===== src/rtl/mips_pkg.sv =====
// rtl/mips_pkg.sv - shared arbiter defaults, requester index type and one-hot decode helper
package mips_pkg;

   localparam int ARB_NUM_REQ_DEFAULT = 4;

   typedef logic [$clog2(ARB_NUM_REQ_DEFAULT)-1:0] arb_id_t;

   // Supports up to 32 requesters; OR-reduction keeps the decode shallow for one-hot inputs.
   function automatic int unsigned onehot_to_idx(input logic [31:0] oh);
      int unsigned idx;
      idx = 0;
      for (int i = 0; i < 32; i++) begin
         if (oh[i]) idx = idx | i;
      end
      return idx;
   endfunction

endpackage


===== src/rtl/reg_write_arbiter_if.sv =====
// rtl/reg_write_arbiter_if.sv - requester-side handshake bundle; lock only with REG_WRITE_ARB_LOCK_EN
interface reg_write_arbiter_if #(
   parameter int WIDTH   = 4,
   parameter int NUM_REQ = 4
);

   logic [NUM_REQ-1:0]       req;
   logic [NUM_REQ*WIDTH-1:0] wdata;
   logic                     stall;
   logic [NUM_REQ-1:0]       gnt;
`ifdef REG_WRITE_ARB_LOCK_EN
   logic [NUM_REQ-1:0]       lock;
`endif

`ifdef REG_WRITE_ARB_LOCK_EN
   modport master (output req, output wdata, output stall, output lock, input gnt);
   modport slave  (input req, input wdata, input stall, input lock, output gnt);
`else
   modport master (output req, output wdata, output stall, input gnt);
   modport slave  (input req, input wdata, input stall, output gnt);
`endif

endinterface


===== src/rtl/rr_pick.sv =====
// rtl/rr_pick.sv - combinational round-robin pick via double-width masked priority encoder
module rr_pick
   import mips_pkg::*;
#(
   parameter int NUM_REQ = ARB_NUM_REQ_DEFAULT,
   parameter int PTR_W   = $clog2(NUM_REQ)
) (
   input  logic [NUM_REQ-1:0] req,
   input  logic [PTR_W-1:0]   ptr,
   input  logic               enable,
   output logic [NUM_REQ-1:0] gnt,
   output logic [PTR_W-1:0]   idx,
   output logic               valid
);

   logic [NUM_REQ-1:0]   hi_mask;
   logic [2*NUM_REQ-1:0] dbl;
   logic [2*NUM_REQ-1:0] dbl_oh;
   logic [NUM_REQ-1:0]   gnt_raw;

   // Lower copy only holds requesters at or above ptr; upper copy catches the wrap.
   always_comb begin
      hi_mask = ~((NUM_REQ'(1) << ptr) - NUM_REQ'(1));
      dbl     = {req, req & hi_mask};
      dbl_oh  = dbl & (~dbl + (2*NUM_REQ)'(1));
      gnt_raw = dbl_oh[NUM_REQ-1:0] | dbl_oh[2*NUM_REQ-1:NUM_REQ];
      valid   = enable && (|req);
      gnt     = valid ? gnt_raw : '0;
      idx     = PTR_W'(onehot_to_idx(32'(gnt_raw)));
   end

endmodule


===== src/rtl/reg_write_arbiter.sv =====
// rtl/reg_write_arbiter.sv - round-robin arbiter feeding a shared register through registered load/in
// Optional requester lock enabled by defining REG_WRITE_ARB_LOCK_EN.
module reg_write_arbiter
   import mips_pkg::*;
#(
   parameter int WIDTH   = 4,
   parameter int NUM_REQ = ARB_NUM_REQ_DEFAULT,
   parameter int PTR_W   = $clog2(NUM_REQ)
) (
   input  logic                 clock,
   input  logic                 reset,
   reg_write_arbiter_if.slave   bus,
   output logic                 reg_load,
   output logic [WIDTH-1:0]     reg_in,
   output logic [PTR_W-1:0]     last_id
);

   logic [PTR_W-1:0] ptr_q, ptr_d, ptr_nxt;
   logic             reg_load_q, reg_load_d;
   logic [WIDTH-1:0] reg_in_q, reg_in_d;
   logic [PTR_W-1:0] last_id_q, last_id_d;

   logic [NUM_REQ-1:0] gnt;
   logic [PTR_W-1:0]   win_idx;
   logic               win_valid;

   // Reset is folded into enable so requesters never see a grant while held in reset.
   rr_pick #(.NUM_REQ(NUM_REQ), .PTR_W(PTR_W)) u_pick (
      .req    (bus.req),
      .ptr    (ptr_q),
      .enable (!bus.stall && reset),
      .gnt    (gnt),
      .idx    (win_idx),
      .valid  (win_valid)
   );

   assign bus.gnt = gnt;

   always_comb begin
      ptr_d      = ptr_q;
      reg_load_d = 1'b0;
      reg_in_d   = reg_in_q;
      last_id_d  = last_id_q;
      ptr_nxt    = (win_idx == PTR_W'(NUM_REQ-1)) ? '0 : win_idx + PTR_W'(1);
      if (win_valid) begin
         reg_load_d = 1'b1;
         reg_in_d   = bus.wdata[win_idx*WIDTH +: WIDTH];
         last_id_d  = win_idx;
`ifdef REG_WRITE_ARB_LOCK_EN
         ptr_d      = bus.lock[win_idx] ? win_idx : ptr_nxt;
`else
         ptr_d      = ptr_nxt;
`endif
      end
   end

   always_ff @(posedge clock or negedge reset) begin
      if (!reset) begin
         ptr_q      <= '0;
         reg_load_q <= 1'b0;
         reg_in_q   <= '0;
         last_id_q  <= '0;
      end else begin
         ptr_q      <= ptr_d;
         reg_load_q <= reg_load_d;
         reg_in_q   <= reg_in_d;
         last_id_q  <= last_id_d;
      end
   end

   assign reg_load = reg_load_q;
   assign reg_in   = reg_in_q;
   assign last_id  = last_id_q;

endmodule


===== src/flat_wrapper.sv =====
// flat-port wrapper written by rule: the top's interface ports become plain ports
module reg_write_arbiter_flat import mips_pkg::*;
#(
   parameter int WIDTH   = 4,
   parameter int NUM_REQ = ARB_NUM_REQ_DEFAULT,
   parameter int PTR_W   = $clog2(NUM_REQ)
)
  (clock, reset, reg_load, reg_in, last_id, bus_req, bus_wdata, bus_stall, bus_gnt);
  reg_write_arbiter_if #(.WIDTH(WIDTH), .NUM_REQ(NUM_REQ)) bus_i ();
  input  logic clock;
  input  logic reset;
  output logic reg_load;
  output logic [WIDTH-1:0] reg_in;
  output logic [PTR_W-1:0] last_id;
  input wire logic [$bits(bus_i.req)-1:0] bus_req;
  input wire logic [$bits(bus_i.wdata)-1:0] bus_wdata;
  input wire logic [$bits(bus_i.stall)-1:0] bus_stall;
  output wire logic [$bits(bus_i.gnt)-1:0] bus_gnt;
  assign bus_i.req = bus_req;
  assign bus_i.wdata = bus_wdata;
  assign bus_i.stall = bus_stall;
  assign bus_gnt = bus_i.gnt;
  reg_write_arbiter #(.WIDTH(WIDTH), .NUM_REQ(NUM_REQ), .PTR_W(PTR_W)) u_core (.clock(clock), .reset(reset), .bus(bus_i), .reg_load(reg_load), .reg_in(reg_in), .last_id(last_id));
endmodule

===== config.mk =====
export PLATFORM = asap7
export DESIGN_NAME = reg_write_arbiter_flat
export DESIGN_NICKNAME = d
export VERILOG_FILES = /design/src/rtl/mips_pkg.sv /design/src/rtl/reg_write_arbiter_if.sv /design/src/rtl/rr_pick.sv /design/src/rtl/reg_write_arbiter.sv /design/src/flat_wrapper.sv
export SDC_FILE = /design/constraint.sdc
export NUM_CORES = 1
export LEC_CHECK = 0
export ABC_AREA = 1
export ABC_CLOCK_PERIOD_IN_PS = 240
export CAP_MARGIN = 20
export CELL_PAD_IN_SITES_DETAIL_PLACEMENT = 1
export CELL_PAD_IN_SITES_GLOBAL_PLACEMENT = 1
export CORE_MARGIN = 1
export CORE_UTILIZATION = 30
export CORNER = TC
export CTS_BUF_LIST = BUFx4_ASAP7_75t_R
export CTS_CLUSTER_SIZE = 40
export DETAILED_ROUTE_END_ITERATION = 10
export DONT_BUFFER_PORTS = 1
export PLACE_DENSITY_LB_ADDON = 0.1
export SETUP_SLACK_MARGIN = 30.0
export SYNTH_ARGS = -nofsm -noshare
export SYNTH_HDL_FRONTEND = slang
export SYNTH_SLANG_ARGS = --single-unit

===== constraint.sdc =====
# times in ps, capacitances in fF
create_clock -name clock -period 240 [get_ports clock]
set_input_delay 0 -clock clock [delete_from_list [all_inputs] [get_ports clock]]
set_output_delay 0 -clock clock [all_outputs]
set_load 0.5 [all_outputs]

==> Implementation_results.wiki, run 1 <==
{| class="wikitable"
! Metric !! Value
|-
| Die Ht || 8.43 um
|-
| Count of standard-cell rows || 23
|-
| Critical path startpoint || u_core.ptr_q[1]
|-
| Final hold viol count || 0
|-
| Headroom to the max-slew limit || 82.9%
|-
| Number of cells on the worst hold path || 4
|-
| Avg Vias per Cell || 4.94
|-
| Die ar. || 71.0 sq um
|-
| Number of port buffers || 0
|-
| Leakage power || 14.0 nW
|-
| Flop and latch count out of synthesis || 9
|-
| M4 WL || 31 um
|-
| Clock Skew || 1.34 ps
|-
| Cell occurring most often along the worst timing path || NAND2x2_ASAP7_75t_R
|-
| Outcome || finished with violations
|-
| Mapped cell area || 12.4 sq um
|-
| Cell breakdown of the critical path || NAND2x2 -> OAI21x1 -> NOR2x1 -> INVx1 -> NAND2x2 -> NAND2x2 -> NOR2x1 -> AOI21x1 -> NAND2x2
|-
| Worst R2R Setup Slack || -21 ps
|-
| Crit path buffers/inverters || 1
|-
| Post-DP HPWL || 222 um
|-
| Number of sinks on the clock net || 9
|-
| Class of the most critical hold timing path || input port to register
|-
| Maximum fanout encountered on the critical timing path || 6
|-
| Detail Route Antenna Nets || 0
|-
| Core region area || 39.6 sq um
|-
| Worst flop-to-flop path startpoint || u_core.ptr_q[1]
|-
| Data required time of the worst path || 269 ps
|-
| Number of distinct library cell variants in the gate-level netlist after synthesis || 25
|-
| Pin count of the biggest net entering global routing || 10
|-
| DRC violation count after routing || 0
|-
| Warning count from the yosys run || 1
|-
| Slew at the pin closest to its max-slew limit || 54.6 ps
|-
| Startpoint kind of the worst setup timing path || register
|-
| Depth of the critical timing path with buffers and inverters included || 9
|-
| Slew Viols, Final || 0
|-
| Clock insertion delay at the later pin of the skew report || 47 ps
|-
| Setup ws final || -20.9 ps
|-
| Routability cong. || 0.483
|-
| Pwr/cell area || 14200 mW/mm^2
|-
| Tmin final || 261 ps
|-
| Clock root buffer || BUFx4_ASAP7_75t_R
|-
| Critical Path AT || 290 ps
|-
| Clock tree from TritonCTS || built
|-
| Endpoint kind of the worst setup timing path || register
|-
| Total number of H-tree levels || 1
|-
| Sequential area share after synthesis || 27.5%
|-
| Router iterations before antenna repair || 2
|-
| Remaining Overflow, GRT || 0
|-
| Max-capacitance violation count || 0
|-
| Startpoint-to-endpoint class of the critical path || register to register
|-
| Final total negative setup slack || -146 ps
|-
| Sum of routed wire segments on M2 || 98 um
|-
| Worst IR Drop VDD || 3520 uV
|-
| Synthesis-to-finish area growth || 50.0%
|-
| Hold slack || 1.15 ps
|-
| Max stage delay cell, worst path || DFFASRHQNx1_ASAP7_75t_R
|-
| Inserted Clock Buffers || 3
|-
| Clock Pin Slew Worst Setup and Hold Paths || 14 ps
|-
| Detailed-route wire length || 291 um
|-
| Worst-case reg-to-reg path depth || 9
|-
| Final net count || 186
|-
| Worst flop-to-flop path endpoint || u_core.reg_in[1]
|-
| I/O pin count || 34
|-
| Number of global-route vias before repair || 1118
|-
| Final routed wire length divided by cell count || 1.40 um
|-
| GRT Total Usage || 5.71%
|-
| Fraction of final layout cells sized beyond drive strength 1 || 49.4%
|-
| Maximum root-to-sink buffer count || 2
|-
| M3 routed WL || 142 um
|-
| Violated checks || negative setup slack
|-
| Via total after detailed routing || 1028
|-
| Die width || 8.43 um
|-
| Termination of the worst setup path || u_core.reg_in[1]
|-
| Worst path top cell family by delay || simple AND/OR/NAND/NOR gates
|-
| Largest stage delay on the critical path || 78 ps
|-
| Wire length of the first global-routing pass || 498 um
|-
| Portion of the clock cycle consumed by the worst path in the final layout || 109%
|-
| Initial Utilization || 31.3%
|-
| Post-synthesis average cell area || 0.123 sq um
|-
| Synthesized instance count || 101
|-
| RSZ-0062 raised after global routing || yes
|-
| Fmax || 3830 MHz
|-
| Antenna cells || 0
|-
| Number of DRC markers after the initial detailed-route iteration || 7
|-
| Final setup violation count || 11
|}
-- layout by cell type (no fill, tap or decap), drive strengths merged --
master,n
DFFASRHQN,9
INV,20
NAND3,1
OA21,2
NAND2,16
BUF,56
TIEHI,9
AO21,2
AND3,3
NOR3,4
NOR2,12
AND4,1
OR3,4
AND2,4
AOI21,5
OR2,2
OAI21,12
-- worst min-delay path, stage by stage --
cell and delay [ps]:
BUFx2_ASAP7_75t_R 17, NOR3x2_ASAP7_75t_R 22, NOR2x1_ASAP7_75t_R 14, AOI21x1_ASAP7_75t_R 8
-- cell usage after synthesis --
library cell	count	share of area (%)
AND2x2_ASAP7_75t_R	3	2.1
AND2x4_ASAP7_75t_R	1	1.2
AND3x1_ASAP7_75t_R	2	1.4
AND3x4_ASAP7_75t_R	1	1.6
AND4x2_ASAP7_75t_R	1	0.94
AO21x1_ASAP7_75t_R	2	1.4
AOI21x1_ASAP7_75t_R	5	4.7
BUFx4f_ASAP7_75t_R	1	0.94
BUFx6f_ASAP7_75t_R	2	2.4
DFFASRHQNx1_ASAP7_75t_R	9	28
INVx1_ASAP7_75t_R	17	6.0
INVx2_ASAP7_75t_R	1	0.47
INVx3_ASAP7_75t_R	2	1.2
NAND2x1_ASAP7_75t_R	11	7.8
NAND2x2_ASAP7_75t_R	5	5.9
NAND3x1_ASAP7_75t_R	1	1.3
NOR2x1_ASAP7_75t_R	10	7.1
NOR2x2_ASAP7_75t_R	2	2.4
NOR3x1_ASAP7_75t_R	3	3.9
NOR3x2_ASAP7_75t_R	1	2.4
OA21x2_ASAP7_75t_R	2	1.6
OAI21x1_ASAP7_75t_R	12	11
OR2x2_ASAP7_75t_R	2	1.4
OR3x1_ASAP7_75t_R	4	2.8
TIEHIx1_ASAP7_75t_R	1	0.35
-- cell type report --
| type | count | area, sq um |
|---|---|---|
| clock buffers | 4 | 0.408 |
| multi-input cells | 68 | 7.70 |
| repair buffers | 52 | 4.37 |
| well taps | 46 | 1.34 |
| fillers | 289 | 21.0 |
| tie cells | 9 | 0.394 |
| flip-flops and latches | 9 | 3.41 |
| inverters | 20 | 0.962 |
-- timing repair --
| action | CTS | global route |
|---|---|---|
| hold endpoints to repair | 16 | 0 |
| setup endpoints to repair | 12 | 12 |
| setup buffers | 5 | 1 |
| pin swaps | 4 | 3 |
| gates resized for setup | 3 | 0 |
| hold buffers | 32 | 0 |
-- state kept, by name, summed over array words and instances (netlist names) --
| register | cells |
|---|---|
| u_core.reg_load | 1 |
| u_core.ptr_q | 2 |
| u_core.reg_in | 4 |
| u_core.last_id | 2 |
-- stage by stage --
stage               util (%)  instances  worst slack (ps)  area [sq um]  power, mW
floorplan                  -        109             -20.3          12.8      0.168
global placement        38.1        166             -23.1          15.1      0.196
detailed placement      38.1        166             -25.2          15.1      0.197
CTS                     46.8        207             -25.3          18.5      0.266
global route            47.0        208             -33.4          18.6      0.277
finish                  47.0        208             -20.9          18.6      0.264
-- cell families (layout without fill, tap and decap cells) --
logic type	count (synthesis)	in the layout	share of synthesized area (%)
simple gates	47	47	42.1
other cells	1	9	0.353
flops	9	9	27.5
compound gates	21	21	19.1
buf+inv	23	76	10.9
-- worst min path at each step --
| stage | start | to | slack (ps) |
|---|---|---|---|
| after global routing | reset | u_core.last_id[0] | 3 |
| after detailed placement | reset | u_core.last_id[0] | -21 |
| final | bus_stall | u_core.reg_in[2] | 1 |
| after global placement | reset | u_core.last_id[0] | -21 |
| after floorplan | reset | u_core.last_id[0] | -21 |
| after CTS | reset | u_core.last_id[0] | 0.9 |
-- where the power goes --
group | internal, mW | switching [mW] | leakage [nW]
Clock | 0.0296 | 0.0151 | 0.477
Combinational | 0.0742 | 0.0783 | 12.0
Sequential | 0.0572 | 0.00941 | 1.57
Total | 0.161 | 0.103 | 14.0
-- routing by layer --
metal  part of all wire [%]  up-vias  track usage, %
M1                        -      425               -
M5                      6.5        0            2.21
M7                        0        -               0
M6                        0        0               0
M3                       49       49            11.9
M4                       11       18            3.18
M2                       34      536            10.7
(Power assumes the default switching activity.)
==> run 2, diff against run 1 <==
--- a/config.mk
+++ b/config.mk
@@ -10,6 +10,7 @@
 export CAP_MARGIN = 20
 export CELL_PAD_IN_SITES_DETAIL_PLACEMENT = 1
 export CELL_PAD_IN_SITES_GLOBAL_PLACEMENT = 1
+export CORE_ASPECT_RATIO = 2
 export CORE_MARGIN = 1
 export CORE_UTILIZATION = 30
 export CORNER = TC
@@ -18,6 +19,7 @@
 export DETAILED_ROUTE_END_ITERATION = 10
 export DONT_BUFFER_PORTS = 1
 export PLACE_DENSITY_LB_ADDON = 0.1
+export REMOVE_ABC_BUFFERS = 1
 export SETUP_SLACK_MARGIN = 30.0
 export SYNTH_ARGS = -nofsm -noshare
 export SYNTH_HDL_FRONTEND = slang
==> Implementation_results.wiki, run 2 (synthesized netlist as in run 1, its figures left out) <==
{| class="wikitable"
! Metric !! Value
|-
| Outcome || finished with violations
|-
| Violated checks || negative setup slack
|-
| Clock Skew || 1.34 ps (+0.00688 ps)
|-
| Worst IR Drop VDD || 3290 uV (-6.4%)
|-
| Sum of routed wire segments on M2 || 93 um (-5.1%)
|-
| Worst flop-to-flop path endpoint || u_core.reg_in[1]
|-
| Pin count of the biggest net entering global routing || 12 (+2)
|-
| Avg Vias per Cell || 4.56 (-7.8%)
|-
| Startpoint-to-endpoint class of the critical path || register to register
|-
| Inserted Clock Buffers || 3 (unchanged)
|-
| Internal power summed over all cells || 0.155 mW (-3.9%)
|-
| Number of cells on the worst hold path || 4 (unchanged)
|-
| Synthesis-to-finish area growth || 50.1% (about the same)
|-
| Core region area || 39.9 sq um (+0.92%)
|-
| Leakage power || 13.2 nW (-5.9%)
|-
| Via total after detailed routing || 1016 (-1.2%)
|-
| Clock power share || 17.9% (+1.0 points)
|-
| Worst-case reg-to-reg path depth || 8 (-1)
|-
| Layout fillers || 308 (+6.6%)
|-
| Number of global-route vias before repair || 1096 (-2.0%)
|-
| Fraction of final layout cells sized beyond drive strength 1 || 48.4% (-0.98 points)
|-
| Hold Crit Start || bus_wdata[11]
|-
| M4 WL || 30 um (-3.2%)
|-
| Portion of the clock cycle consumed by the worst path in the final layout || 112% (+3.2 points)
|-
| Slew Viols, Final || 0 (unchanged)
|-
| Antenna cells || 0 (unchanged)
|-
| Number of port buffers || 0 (unchanged)
|-
| Startpoint kind of the worst setup timing path || register
|-
| Final net count || 181 (-2.7%)
|-
| Remaining Overflow, GRT || 0 (unchanged)
|-
| Slew at the pin closest to its max-slew limit || 68.4 ps (+13.8 ps)
|-
| Most used cells in the layout excluding fill and tap cells || 31 x BUFx2_ASAP7_75t_R, 14 x INVx1_ASAP7_75t_R, 13 x BUFx3_ASAP7_75t_R, 12 x OAI21x1_ASAP7_75t_R, 11 x NAND2x1_ASAP7_75t_R
|-
| Summed area of non-filler cells in the final layout || 18.6 sq um (about the same)
|-
| Headroom to the max-slew limit || 78.6% (-4.3 points)
|-
| Detail Route Antenna Nets || 0 (unchanged)
|-
| Routability cong. || 0.547 (+13%)
|-
| Clock Pin Slew Worst Setup and Hold Paths || 15 ps (about the same)
|-
| DRC violation count after routing || 0 (unchanged)
|-
| Critical Path AT || 311 ps (+20 ps)
|-
| Final hold viol count || 0 (unchanged)
|-
| Detailed-route wire length || 337 um (+16%)
|-
| Sequential cell fraction of total power || 26.5% (+1.3 points)
|-
| Top Layer Used || M5
|-
| Count of standard-cell rows || 33 (+43%)
|-
| Final routed wire length divided by cell count || 1.51 um (+8.0%)
|-
| Setup ws final || -28.6 ps (-7.75 ps)
|-
| Number of flip-flops under the largest register name || 4 (unchanged)
|-
| Data required time of the worst path || 282 ps (+13 ps)
|-
| Initial Utilization || 31.0% (-0.29 points)
|-
| Fmax || 3720 MHz (-2.9%)
|-
| Tmin final || 269 ps (+7.75 ps)
|-
| Worst R2R Setup Slack || -29 ps (-8 ps)
|-
| Switching power || 0.104 mW (+1.3%)
|-
| Worst flop-to-flop path startpoint || u_core.ptr_q[1]
|-
| Post-DP HPWL || 237 um (+6.8%)
|-
| GRT Total Usage || 6.17% (+0.47 points)
|-
| I/O pin count || 34 (unchanged)
|-
| RSZ-0062 raised after global routing || yes
|-
| Wire length of the first global-routing pass || 539 um (+8.2%)
|-
| Max-capacitance violation count || 0 (unchanged)
|-
| Die ar. || 72.6 sq um (+2.2%)
|-
| Pwr/cell area || 13900 mW/mm^2 (-2.0%)
|-
| Class of the most critical hold timing path || input port to register
|-
| Maximum root-to-sink buffer count || 2 (unchanged)
|-
| Clock insertion delay at the later pin of the skew report || 47 ps (about the same)
|-
| Clock root buffer || BUFx4_ASAP7_75t_R
|-
| Number of DRC markers after the initial detailed-route iteration || 1 (-6)
|-
| Clock tree from TritonCTS || built
|-
| Die width || 6.54 um (-22%)
|-
| Total number of H-tree levels || 1 (unchanged)
|-
| Most common library cell in the layout ignoring fill and taps || BUFx2_ASAP7_75t_R
|-
| Maximum fanout encountered on the critical timing path || 10 (+4)
|-
| Die Ht || 11.1 um (+32%)
|-
| Hold Path End || u_core.reg_in[3]
|-
| Final setup violation count || 10 (-1)
|-
| Endpoint kind of the worst setup timing path || register
|-
| Cell area reported after detailed placement || 15.4 sq um (+2.2%)
|-
| M3 routed WL || 198 um (+39%)
|-
| Gate power share || 55.6% (-2.2 points)
|-
| Number of sinks on the clock net || 9 (unchanged)
|-
| Switching share of power || 40.2% (+1.3 points)
|-
| Total power of the final layout || 0.259 mW (-1.9%)
|-
| Router iterations before antenna repair || 2 (unchanged)
|}
-- run 2: cell count changes in the layout (fill, tap and decap cells not counted), sizes merged --
cell,previous run,this run
BUF,56,51
-- run 2: metrics by stage --
step | worst slack (ps) | hold WS, ps | utilization (%) | cells | setup TNS, ps
floorplan | -75.6 | -21.2 | - | 106 | -445
detailed placement | -39.0 | -21.0 | 38.6 | 184 | -218
CTS | -29.4 | 0.160 | 46.4 | 222 | -209
finish | -28.6 | 0.531 | 46.6 | 223 | -204
global placement | -36.3 | -21.0 | 38.6 | 184 | -205
global route | -36.9 | 2.04 | 46.6 | 223 | -293
-- run 2: repair_timing --
action,CTS,global route
setup endpoints to repair,12,12
hold buffers,31,0
endpoints found under the hold margin,15,0
gates cloned,1,0
pin swaps,8,2
setup buffers,2,1
resized for setup,7,0
-- run 2: power groups by stage --
stage / logic, mW / clock network [mW] / registers [mW]
3_3_place_gp: 0.126 / 0 / 0.0688
4_1_cts: 0.144 / 0.0473 / 0.0686
3_5_place_dp: 0.126 / 0 / 0.0691
2_1_floorplan: 0.0931 / 0 / 0.0682
6_report: 0.144 / 0.0464 / 0.0685
5_1_grt: 0.152 / 0.0496 / 0.0694
-- run 2: area by class of cell --
class                      instances  area [sq um]  share of cell area (%)
sequential                         9          3.41                    18.3
multi-input combinational         68          7.64                    41.1
tie                                9         0.394                    2.12
clock buffer                       4         0.408                    2.19
tap                               66          1.92                    10.3
inverter                          20         0.991                    5.33
timing repair buffer              47          3.83                    20.6
-- run 2: worst max path at each step --
stage / cells past startpoint / end / start
finish: 8 / u_core.reg_in[1] / u_core.ptr_q[1]
global route: 9 / u_core.reg_in[1] / u_core.ptr_q[1]
CTS: 8 / u_core.reg_in[1] / u_core.ptr_q[1]
detailed placement: 8 / u_core.reg_in[2] / u_core.ptr_q[1]
global placement: 8 / u_core.reg_in[2] / u_core.ptr_q[1]
floorplan: 9 / u_core.reg_in[1] / u_core.ptr_q[1]
-- run 2: layer usage --
| metal | global-route usage (%) | up-vias |
|---|---|---|
| M7 | 0 | - |
| M6 | 0 | 0 |
| M5 | 2.34 | 0 |
| M4 | 2.65 | 19 |
| M3 | 15.0 | 46 |
| M2 | 9.40 | 536 |
| M1 | - | 415 |
-- run 2: worst max-delay path: stages, from the launching register on --
cell and delay (ps):
DFFASRHQNx1_ASAP7_75t_R 85, NAND2x2_ASAP7_75t_R 30, OAI21x1_ASAP7_75t_R 20, NOR2x1_ASAP7_75t_R 22
BUFx6f_ASAP7_75t_R 27, NOR2x2_ASAP7_75t_R 19, OR2x2_ASAP7_75t_R 28, NAND3x1_ASAP7_75t_R 18
NAND2x2_ASAP7_75t_R 10
==> run 3, diff against run 2 <==
--- a/config.mk
+++ b/config.mk
@@ -10,7 +10,7 @@
 export CAP_MARGIN = 20
 export CELL_PAD_IN_SITES_DETAIL_PLACEMENT = 1
 export CELL_PAD_IN_SITES_GLOBAL_PLACEMENT = 1
-export CORE_ASPECT_RATIO = 2
+export CORE_ASPECT_RATIO = 0.6
 export CORE_MARGIN = 1
 export CORE_UTILIZATION = 30
 export CORNER = TC
==> Implementation_results.wiki, run 3 (synthesized netlist as in run 1, its figures left out) <==
{| class="wikitable"
! Metric !! Value
|-
| GRT Total Usage || 5.78% (-0.39 points)
|-
| Outcome || finished with violations
|-
| Pwr/cell area || 14600 mW/mm^2 (+4.9%)
|-
| Synthesis-to-finish area growth || 46.0%
|-
| Largest stage delay on the critical path || 81 ps (-4 ps)
|-
| Wire length of the first global-routing pass || 520 um (-3.5%)
|-
| Most used cells in the layout excluding fill and tap cells || 32 x BUFx2_ASAP7_75t_R, 16 x INVx1_ASAP7_75t_R, 15 x BUFx3_ASAP7_75t_R, 12 x OAI21x1_ASAP7_75t_R, 11 x NAND2x1_ASAP7_75t_R
|-
| Detail Route Antenna Nets || 0 (unchanged)
|-
| Final instance count without filler cells || 197 (-12%)
|-
| Clock root buffer || BUFx4_ASAP7_75t_R
|-
| Worst path top cell family by delay || simple AND/OR/NAND/NOR gates
|-
| Maximum root-to-sink buffer count || 2 (unchanged)
|-
| Max-capacitance violation count || 0 (unchanged)
|-
| Clock Skew || 1.24 ps (-0.100 ps)
|-
| Headroom to the max-slew limit || 81.0% (+2.3 points)
|-
| Portion of the clock cycle consumed by the worst path in the final layout || 112% (about the same)
|-
| Pin count of the biggest net entering global routing || 10 (-2)
|-
| Final hold viol count || 0 (unchanged)
|-
| Class of the most critical hold timing path || input port to asynchronous set/reset pin
|-
| Endpoint kind of the worst setup timing path || register
|-
| Maximum fanout encountered on the critical timing path || 7 (-3)
|-
| Critical Path AT || 299 ps (-12 ps)
|-
| Worst R2R Setup Slack || -29 ps (about the same)
|-
| Detailed-route wire length || 321 um (-4.7%)
|-
| Number of flip-flops under the largest register name || 4 (unchanged)
|-
| Antenna cells || 0 (unchanged)
|-
| Die width || 10.3 um (+57%)
|-
| Total number of H-tree levels || 1 (unchanged)
|-
| Die ar. || 71.9 sq um (-0.97%)
|-
| Fmax || 3720 MHz (about the same)
|-
| Clock tree from TritonCTS || built
|-
| Via total after detailed routing || 1047 (+3.1%)
|-
| Startpoint kind of the worst setup timing path || register
|-
| Router iterations before antenna repair || 2 (unchanged)
|-
| Tmin final || 269 ps (+0.0845 ps)
|-
| Final setup violation count || 12 (+2)
|-
| Number of sinks on the clock net || 9 (unchanged)
|-
| Count of standard-cell rows || 18 (-45%)
|-
| Post-placement cell count || 155 (-16%)
|-
| Number of global-route vias before repair || 1057 (-3.6%)
|-
| Worst flop-to-flop path startpoint || u_core.ptr_q[1]
|-
| Initial Utilization || 30.9% (-0.17 points)
|-
| Violated checks || negative setup slack
|-
| Fraction of final layout cells sized beyond drive strength 1 || 47.8% (-0.58 points)
|-
| Setup ws final || -28.7 ps (-0.0845 ps)
|-
| Crit path buffers/inverters || 2 (+1)
|-
| Clock insertion delay at the later pin of the skew report || 47 ps (about the same)
|-
| Number of DRC markers after the initial detailed-route iteration || 10 (+9)
|-
| DRC violation count after routing || 0 (unchanged)
|-
| Post-DP HPWL || 233 um (-1.8%)
|-
| Startpoint-to-endpoint class of the critical path || register to register
|-
| Cell breakdown of the critical path || NAND2x2 -> OAI21x1 -> NOR2x1 -> BUFx6f -> BUFx3 -> OR3x1 -> NAND3x1 -> NAND2x2
|-
| Worst-case reg-to-reg path depth || 8 (unchanged)
|-
| Number of port buffers || 0 (unchanged)
|-
| Inserted Clock Buffers || 3 (unchanged)
|-
| Data required time of the worst path || 270 ps (-12 ps)
|-
| Worst flop-to-flop path endpoint || u_core.reg_in[1]
|-
| I/O pin count || 34 (unchanged)
|-
| Max stage delay cell, worst path || DFFASRHQNx1_ASAP7_75t_R
|-
| RSZ-0062 raised after global routing || yes
|-
| Avg Vias per Cell || 5.31 (+17%)
|-
| Worst IR Drop VDD || 3300 uV (+0.16%)
|-
| Cell occurring most often along the worst timing path || NAND2x2_ASAP7_75t_R
|-
| Remaining Overflow, GRT || 0 (unchanged)
|-
| Slew Viols, Final || 0 (unchanged)
|-
| Final Util || 45.1% (-1.5 points)
|-
| Leakage power || 13.8 nW (+4.6%)
|-
| Die Ht || 6.98 um (-37%)
|-
| Most common library cell in the layout ignoring fill and taps || BUFx2_ASAP7_75t_R
|-
| Core region area || 40.2 sq um (+0.55%)
|-
| Routability cong. || 0.515 (-5.9%)
|-
| Slew at the pin closest to its max-slew limit || 60.9 ps (-7.51 ps)
|-
| Final net count || 185 (+2.2%)
|-
| Clock Pin Slew Worst Setup and Hold Paths || 15 ps (about the same)
|-
| Final routed wire length divided by cell count || 1.63 um (+7.8%)
|}
-- run 3: repair_timing --
item	in CTS	in global routing
hold buffers	32	0
hold endpoints to repair	15	0
pin swaps	9	1
setup buffers	4	2
endpoints found under the setup margin	12	12
resized for setup	3	1
-- run 3: area by class of cell --
class | instances | area (sq um)
fillers | 282 | 22.1
well taps | 36 | 1.05
flip-flops and latches | 9 | 3.41
tie cells | 9 | 0.394
multi-input cells | 68 | 7.64
repair buffers | 51 | 4.23
inverters | 20 | 0.962
clock buffers | 4 | 0.408
-- run 3: power breakdown --
| group | switching, mW | leakage, nW | internal [mW] |
|---|---|---|---|
| Clock | 0.0166 | 0.477 | 0.0297 |
| Sequential | 0.0100 | 1.57 | 0.0571 |
| Combinational | 0.0775 | 11.7 | 0.0732 |
| Total | 0.104 | 13.8 | 0.160 |
-- run 3: how the worst max path moves through the flow --
stage	to	cells past startpoint	slack (ps)	startpoint
after floorplan	u_core.reg_in[1]	9	-76	u_core.ptr_q[1]
after global placement	u_core.reg_in[0]	9	-32	u_core.ptr_q[1]
after detailed placement	u_core.reg_in[0]	9	-31	u_core.ptr_q[1]
after CTS	u_core.reg_in[1]	8	-29	u_core.ptr_q[1]
after global routing	u_core.reg_in[0]	9	-39	u_core.ptr_q[1]
final	u_core.reg_in[1]	8	-29	u_core.ptr_q[1]
-- run 3: layer usage --
| layer | track usage, % | vias to the layer above | wire (um) |
|---|---|---|---|
| M1 | - | 423 | - |
| M2 | 12.1 | 554 | 135 |
| M3 | 11.9 | 51 | 150 |
| M4 | 2.49 | 19 | 20 |
| M5 | 1.68 | 0 | 14 |
| M6 | 0 | 0 | 0 |
| M7 | 0 | - | 0 |
-- run 3: stage by stage --
stage	hold WS [ps]	setup TNS (ps)	power (mW)	setup slack (ps)	area, sq um
after detailed placement	-21.0	-197	0.194	-31.3	14.6
final	0.220	-233	0.264	-28.7	18.1
after global routing	0.598	-334	0.275	-39.4	18.1
after global placement	-21.0	-185	0.194	-32.2	14.6
after CTS	0.569	-230	0.263	-29.4	17.9
after floorplan	-21.2	-445	0.161	-75.6	12.3
-- run 3: worst reg2reg max path, stage by stage, from the launching register on --
cell and delay, ps:
DFFASRHQNx1_ASAP7_75t_R 81, NAND2x2_ASAP7_75t_R 29, OAI21x1_ASAP7_75t_R 22, NOR2x1_ASAP7_75t_R 23
BUFx6f_ASAP7_75t_R 26, BUFx3_ASAP7_75t_R 23, OR3x1_ASAP7_75t_R 20, NAND3x1_ASAP7_75t_R 15
NAND2x2_ASAP7_75t_R 14
